`src/rtl/rr_mux_pkg.sv`:
```
// Shared definitions for the four-way round-robin mux arbiter.
package rr_mux_pkg;
  localparam int N_REQ = 4;
  localparam int IDX_W = 2;

  typedef enum logic {
    IDLE = 1'b0,
    OWN  = 1'b1
  } arb_state_t;

  function automatic logic [N_REQ-1:0] idx_to_onehot(input logic [IDX_W-1:0] idx);
    logic [N_REQ-1:0] oh;
    oh      = '0;
    oh[idx] = 1'b1;
    return oh;
  endfunction
endpackage

```
`src/rtl/MUX41.sv`:
```
// Single-bit 4:1 mux cell; sel 00..11 picks in0..in3.
module MUX41 (
  input  logic       in0,
  input  logic       in1,
  input  logic       in2,
  input  logic       in3,
  input  logic [1:0] sel,
  output logic       y
);
  always_comb begin
    case (sel)
      2'b00:   y = in0;
      2'b01:   y = in1;
      2'b10:   y = in2;
      default: y = in3;
    endcase
  end
endmodule

```
`src/rtl/rr_pick4.sv`:
```
// Combinational round-robin search: first asserted req at start, start+1, ... (mod 4).
module rr_pick4
  import rr_mux_pkg::*;
(
  input  logic [N_REQ-1:0] req,
  input  logic [IDX_W-1:0] start,
  output logic [IDX_W-1:0] idx,
  output logic             found
);
  logic [IDX_W-1:0] cand;

  // Walk from the farthest candidate back to start so the nearest one wins.
  always_comb begin
    found = 1'b0;
    idx   = start;
    cand  = start;
    for (int k = N_REQ - 1; k >= 0; k--) begin
      cand = start + IDX_W'(k);
      if (req[cand]) begin
        found = 1'b1;
        idx   = cand;
      end
    end
  end
endmodule

```
`src/rtl/rr_mux_arbiter.sv`:
```
// Round-robin arbiter with hold-time limit sharing one DATA_W path via MUX41 cells.
module rr_mux_arbiter
  import rr_mux_pkg::*;
#(
  parameter int DATA_W   = 4,
  parameter int MAX_HOLD = 8
) (
  input  logic              CLK,
  input  logic              RESET,
  input  logic [N_REQ-1:0]  req,
  input  logic [DATA_W-1:0] din0,
  input  logic [DATA_W-1:0] din1,
  input  logic [DATA_W-1:0] din2,
  input  logic [DATA_W-1:0] din3,
  output logic [N_REQ-1:0]  gnt,
  output logic [IDX_W-1:0]  sel,
  output logic [DATA_W-1:0] dout,
  output logic              dout_valid
);
  localparam int HOLD_W = $clog2(MAX_HOLD + 1);
  localparam logic [HOLD_W-1:0] HOLD_SAT  = HOLD_W'(MAX_HOLD);
  localparam logic [HOLD_W-1:0] HOLD_LAST = HOLD_W'(MAX_HOLD - 1);

  arb_state_t        state;
  logic [IDX_W-1:0]  last;
  logic [HOLD_W-1:0] hold_cnt;

  logic [N_REQ-1:0]  pick_req;
  logic [IDX_W-1:0]  pick_start;
  logic [IDX_W-1:0]  pick_idx;
  logic              pick_found;

  // The owner is masked out so the same search serves IDLE grant, release and rotation.
  assign pick_req   = req & ~gnt;
  assign pick_start = last + IDX_W'(1);

  rr_pick4 u_pick (
    .req   (pick_req),
    .start (pick_start),
    .idx   (pick_idx),
    .found (pick_found)
  );

  always_ff @(posedge CLK or posedge RESET) begin
    if (RESET) begin
      state      <= IDLE;
      gnt        <= '0;
      sel        <= '0;
      last       <= IDX_W'(N_REQ - 1);
      hold_cnt   <= '0;
      dout_valid <= 1'b0;
    end else begin
      case (state)
        IDLE: begin
          if (pick_found) begin
            state      <= OWN;
            gnt        <= idx_to_onehot(pick_idx);
            sel        <= pick_idx;
            last       <= pick_idx;
            hold_cnt   <= '0;
            dout_valid <= 1'b1;
          end
        end
        OWN: begin
          if (req[sel]) begin
            // A saturated counter also counts as expired once someone else shows up.
            if (pick_found && hold_cnt >= HOLD_LAST) begin
              gnt      <= idx_to_onehot(pick_idx);
              sel      <= pick_idx;
              last     <= pick_idx;
              hold_cnt <= '0;
            end else if (hold_cnt != HOLD_SAT) begin
              hold_cnt <= hold_cnt + HOLD_W'(1);
            end
          end else if (pick_found) begin
            gnt      <= idx_to_onehot(pick_idx);
            sel      <= pick_idx;
            last     <= pick_idx;
            hold_cnt <= '0;
          end else begin
            state      <= IDLE;
            gnt        <= '0;
            hold_cnt   <= '0;
            dout_valid <= 1'b0;
          end
        end
        default: state <= IDLE;
      endcase
    end
  end

  for (genvar b = 0; b < DATA_W; b++) begin : g_mux
    MUX41 u_mux41 (
      .in0 (din0[b]),
      .in1 (din1[b]),
      .in2 (din2[b]),
      .in3 (din3[b]),
      .sel (sel),
      .y   (dout[b])
    );
  end
endmodule

```
`config.mk`:
```
export PLATFORM = asap7
export DESIGN_NAME = rr_mux_arbiter
export DESIGN_NICKNAME = d
export VERILOG_FILES = /design/src/rtl/rr_mux_pkg.sv /design/src/rtl/MUX41.sv /design/src/rtl/rr_pick4.sv /design/src/rtl/rr_mux_arbiter.sv
export SDC_FILE = /design/constraint.sdc
export NUM_CORES = 1
export LEC_CHECK = 0
export BUFFER_PORTS_ARGS = -buffer_cell BUFx2_ASAP7_75t_R
export CAP_MARGIN = 20
export CORE_UTILIZATION = 30
export CORNER = BC
export DETAILED_ROUTE_END_ITERATION = 8
export PLACE_DENSITY_LB_ADDON = 0.08
export SLEW_MARGIN = 10
export SYNTH_ARGS = -nofsm -noshare
export SYNTH_HDL_FRONTEND = slang
export SYNTH_HIERARCHICAL = 1
export SYNTH_MINIMUM_KEEP_SIZE = 0
export SYNTH_SLANG_ARGS = --single-unit
```
`constraint.sdc`:
```
# times in ps, capacitances in fF
create_clock -name CLK -period 330 [get_ports CLK]
set_clock_uncertainty 15 [all_clocks]
set_input_delay 49.5 -clock CLK [delete_from_list [all_inputs] [get_ports CLK]]
set_output_delay 49.5 -clock CLK [all_outputs]
set_load 5 [all_outputs]
```
==> results of run 1 <==
power breakdown:
group / leakage [nW] / switching (mW) / internal, mW
Clock: 0.130 / 0.0196 / 0.0124
Combinational: 7.79 / 0.215 / 0.168
Sequential: 1.58 / 0.0315 / 0.0954
Total: 9.50 / 0.266 / 0.276
worst min path at each step:
stage	start	end	slack, ps	depth (start not counted)
2_1_floorplan	last[1]	last[1]	26	1
3_3_place_gp	last[1]	last[1]	29	1
3_5_place_dp	last[1]	last[1]	29	1
4_1_cts	RESET	hold_cnt[1]	22	2
5_1_grt	RESET	hold_cnt[2]	23	2
6_report	RESET	hold_cnt[0]	22	2
flip-flops by register name, summed over array words and instances (netlist names):
signal and flops:
state 1, sel 2, dout_valid 1, last 2, hold_cnt 4, gnt 4
cells in the mapped netlist, types with 2 or more instances:
library cell   n
OR3x1          3
OA211x2       13
OAI22x1        3
NOR2x1         3
AO22x2         4
OA21x2         6
NAND2x1       14
OR4x1          2
NOR2x2         4
AOI21x1        6
OAI21x1        4
BUFx3          2
INVx1         29
AO21x1         3
DFFASRHQNx1   14
AND2x2         4
final cells by class:
class | count | area [um2]
fillers | 287 | 30.5
well taps | 52 | 1.52
repair buffers | 32 | 2.33
clock buffers | 3 | 0.219
inverters | 31 | 1.43
tie cells | 14 | 0.612
flip-flops and latches | 14 | 5.31
multi-input cells | 77 | 8.54
cell families (layout without fill, tap and decap cells):
group                  count (synthesis)  count (layout)  share of synthesized area
flip-flops                            14              14                      0.339
AND/OR/NAND/NOR                       33              33                      0.206
AO/OA/AOI/OAI                         42              42                      0.320
buffers and inverters                 34              66                      0.112
XOR/XNOR                               2               2                     0.0205
other                                  1              14                    0.00280
per-stage QoR:
stage / hold slack (ps) / instance area (um2) / setup slack [ps] / std cells / power [mW]
4_1_cts: 21.7 / 20.0 / 48.1 / 223 / 0.547
3_5_place_dp: 29.0 / 19.7 / 53.6 / 220 / 0.514
3_3_place_gp: 28.8 / 19.7 / 57.4 / 220 / 0.510
2_1_floorplan: 25.6 / 16.2 / 80.9 / 139 / 0.465
5_1_grt: 23.0 / 20.0 / 39.3 / 223 / 0.565
6_report: 22.4 / 20.0 / 51.1 / 223 / 0.542
layer usage:
metal	part of all wire	global-route usage
M2	0.39	0.113
M3	0.46	0.0911
M4	0.076	0.0147
M5	0.058	0.0248
M6	0	0
M7	0	0
==> results.json, run 1 <==
{
  "reg2reg_setup_slack_ps": 69,
  "dp_hpwl_um": 274,
  "drive_above_1_share": 0.421,
  "hold_path.class": "primary input to asynchronous set/reset pin",
  "relSlewSlack": 0.692,
  "io-pin-count": 33,
  "grt-ovfl-total": 0,
  "seq_area_frac_synth": 0.339,
  "cts_tree": "done",
  "cap_violations": 0,
  "crit_start": "sel[1]",
  "p_leak_nw": 9.50,
  "dr_wl_m3_um": 151,
  "fin_setup_tns_ps": 0,
  "critPathArrivalTime_ps": 214,
  "layout_common_cells": "35 x BUFx2, 29 x INVx1, 14 x NAND2x1, 14 x DFFASRHQNx1, 14 x TIEHIx1",
  "grt_start_max_net_pins": 18,
  "r2r_cells": 7,
  "critPathTopFamily": "buffers and inverters",
  "fin_crit_sh": 0.845,
  "root_buffer": "BUFx2",
  "start_util": 0.310,
  "vias": 1217,
  "areaGrowthSynthToFinish_pct": 27.6,
  "synth_warnings": 37,
  "worstSetupPathType": "flip-flop to output pin",
  "track_usage": 0.0498,
  "nNetsFinal": 195,
  "p_per_area_nw_per_um2": 27100,
  "grt_pass1_vias": 1150,
  "drc": 0,
  "drt_iter0_markers": 10,
  "setup_viol": 0,
  "wl_m4_um": 25,
  "dieArea_um2": 85.0,
  "period_minus_slack_ps": 279,
  "place.gp.congestion": 0.502,
  "avgViaCountPerCell": 5.46,
  "status": "finished clean",
  "tightest_slew_ps": 98.4,
  "core-area_um2": 50.4,
  "avgSynthCellArea_um2": 0.124,
  "timing.fmax_mhz": 3590,
  "rows": 26,
  "clock_latency_ps": 31,
  "die_y_um": 9.22,
  "clockBufferDepth": 2,
  "diodes": 0,
  "post-cts-setup-buffers": 0,
  "syn_area_um2": 15.6,
  "startpoint_type": "flip-flop",
  "cts.repair.resized": 0,
  "ys_ff_latch": 14,
  "rsz0062_at_grt": "false",
  "synth_cell_types": 28,
  "wirelength_um": 327,
  "r2r_end": "hold_cnt[2]",
  "cp_data_required_time_ps": 266,
  "cts_sinks": 14,
  "io_buffers": 32,
  "grt_pass1_wl_um": 546,
  "antenna_left": 0,
  "ys.flop_type": "DFFASRHQNx1",
  "cts_made_buffers": 3,
  "utilization": 0.396,
  "wl_per_cell_um": 1.47,
  "die_x_um": 9.22,
  "synthTopCellsByArea": "DFFASRHQNx1 34%, OA211x2 9.7%, INVx1 8.1%, NAND2x1 7.8%, AOI21x1 4.5%",
  "drv_slew": 0,
  "ir_worst_vdd_mv": 3.27,
  "worstSetupEndpoint": "dout[1]",
  "cp_slowest_cell": "DFFASRHQNx1",
  "hold_viol": 0,
  "crit_chain": "INVx1 > NAND2x1 > OA211x2 > NOR2x2 > BUFx2",
  "rr_startpoint": "gnt[1]",
  "drt_pre_antenna_iters": 3,
  "yosys.area.top_type_share": 0.339,
  "cp_slowest_stage_delay_ps": 59,
  "synth_largest_area_cell": "DFFASRHQNx1",
  "critPathCaptureType": "output pin",
  "htreeDepth": 1,
  "drt-m2-wl_um": 129,
  "path_buf_inv": 2,
  "holdBufCountCts": 0,
  "path_depth": 5,
  "postSynthCellCount": 126,
  "synth-async-reset-ratio": 1.00,
  "layout_commonest_cell": "BUFx2",
  "crit_path_max_fanout": 17,
  "clkSlewWorstSetupHoldPaths_ps": 18
}
Power figures use the tool's default switching activity.
==> run 2: changes to the inputs <==
==> constraint.sdc (replaced) <==
# times in ps, capacitances in fF
create_clock -name CLK -period 280 [get_ports CLK]
set_clock_uncertainty 15 [all_clocks]
set_input_delay 42 -clock CLK [delete_from_list [all_inputs] [get_ports CLK]]
set_output_delay 42 -clock CLK [all_outputs]
set_load 5 [all_outputs]
==> run 2 against run 1 <==
Register-to-register slack got worse by 24 ps. Critical endpoint unchanged. Hold slack got worse by 7.7 ps. Final area increased by 1.3%. Global-route usage decreased by 0.23 points. Largest power group unchanged. Via count increased by 2.0%. Cell count increased by 1.3%. Clock-buffer cell count unchanged.
==> results.json, run 2 (synthesis gave the netlist of run 1 again) <==
{
  "core-area_um2": 50.4,
  "grt_start_max_net_pins": 18,
  "cp_data_required_time_ps": 223,
  "rr_startpoint": "gnt[1]",
  "drt-m2-wl_um": 125,
  "vias": 1241,
  "nNetsFinal": 198,
  "post-place-ws_ps": 37.4,
  "rows": 26,
  "diodes": 0,
  "p_leak_nw": 9.78,
  "grt-ovfl-total": 0,
  "period_minus_slack_ps": 252,
  "relSlewSlack": 0.713,
  "layout_setup_ws_ps": 28.1,
  "dr_wl_m3_um": 144,
  "die_x_um": 9.22,
  "drc": 0,
  "grt_pass1_wl_um": 527,
  "cts_made_buffers": 3,
  "cts_sinks": 14,
  "routed.top_layer": "M5",
  "dieArea_um2": 85.0,
  "status": "finished clean",
  "layout_common_cells": "35 x BUFx2, 29 x INVx1, 14 x NAND2x1, 14 x DFFASRHQNx1, 14 x TIEHIx1",
  "reg_top3": "gnt x4, hold_cnt x4",
  "wl_m4_um": 25,
  "start_util": 0.310,
  "cts_tree": "done",
  "avgViaCountPerCell": 5.49,
  "timing.fmax_mhz": 3970,
  "clockBufferDepth": 2,
  "worstSetupPathType": "flip-flop to output pin",
  "fin_setup_tns_ps": 0,
  "io_buffers": 32,
  "place.gp.congestion": 0.503,
  "critPathCaptureType": "output pin",
  "reg2reg_setup_slack_ps": 44,
  "r2r_end": "hold_cnt[2]",
  "antenna_left": 0,
  "wl_per_cell_um": 1.40,
  "cap_violations": 0,
  "crit_path_max_fanout": 17,
  "design_area_um2": 20.2,
  "hold_path.class": "primary input to asynchronous set/reset pin",
  "fin_crit_sh": 0.900,
  "dp_hpwl_um": 272,
  "holdBufCountCts": 0,
  "critPathArrivalTime_ps": 195,
  "drv_slew": 0,
  "root_buffer": "BUFx2",
  "htreeDepth": 1,
  "drt_iter0_markers": 29,
  "die_y_um": 9.22,
  "startpoint_type": "flip-flop",
  "areaGrowthSynthToFinish_pct": 29.3,
  "utilization": 0.401,
  "grt_pass1_vias": 1200,
  "drt_pre_antenna_iters": 3,
  "layout_commonest_cell": "BUFx2",
  "p_per_area_nw_per_um2": 31800,
  "cts.repair.resized": 0,
  "tightest_slew_ps": 91.9,
  "post-cts-setup-buffers": 0,
  "clkSlewWorstSetupHoldPaths_ps": 17,
  "track_usage": 0.0475,
  "setup_viol": 0,
  "r2r_cells": 7,
  "ir_worst_vdd_mv": 4.10,
  "rsz0062_at_grt": "false",
  "placed_area_um2": 20.0,
  "wirelength_um": 316,
  "drive_above_1_share": 0.431,
  "clock_latency_ps": 30,
  "fillCellCount": 287,
  "hold_viol": 0,
  "io-pin-count": 33
}
run 2: changes by cell type in the layout (fill, tap and decap cells not counted):
cell / change
BUFx3: +3
run 2: report_power, final:
| part | switching [mW] | leakage (nW) | internal (mW) | total, mW |
|---|---|---|---|---|
| clock network | 0.0223 | 0.130 | 0.0146 | 0.0368 |
| logic | 0.254 | 8.07 | 0.203 | 0.457 |
| registers | 0.0376 | 1.58 | 0.112 | 0.150 |
| total | 0.314 | 9.78 | 0.330 | 0.644 |
run 2: critical path: stages (launching register included):
cell and delay (ps):
DFFASRHQNx1 59, INVx1 12, BUFx3 26, NAND2x1 8
OA211x2 29, NOR2x2 7, BUFx2 19
run 2: worst max-delay path by stage:
stage | slack, ps | startpoint | to
floorplan | 36 | gnt[1] | hold_cnt[3]
global placement | 39 | req[1] | gnt[1]
detailed placement | 37 | req[1] | gnt[1]
CTS | 28 | sel[1] | dout[1]
global route | 20 | sel[1] | dout[1]
finish | 28 | sel[1] | dout[1]
run 2: layout make-up:
type	count	area (um2)	share of cell area
Clock buffer	3	0.219	0.0108
Inverter	31	1.43	0.0707
Multi-Input combinational cell	77	8.54	0.422
Sequential cell	14	5.31	0.262
Tap cell	52	1.52	0.0750
Tie cell	14	0.612	0.0303
Timing Repair Buffer	35	2.60	0.128
run 2: routing by layer:
layer,vias up,global-route usage
M4,23,0.0133
M5,0,0.0229
M1,500,-
M7,-,0
M6,0,0
M2,667,0.105
M3,51,0.0907
run 2: metrics by stage:
stage	total power, mW	std cells	hold slack, ps
finish	0.644	226	14.8
global route	0.670	226	15.8
CTS	0.648	226	15.2
detailed placement	0.611	223	28.6
global placement	0.607	223	28.9
floorplan	0.548	139	25.6
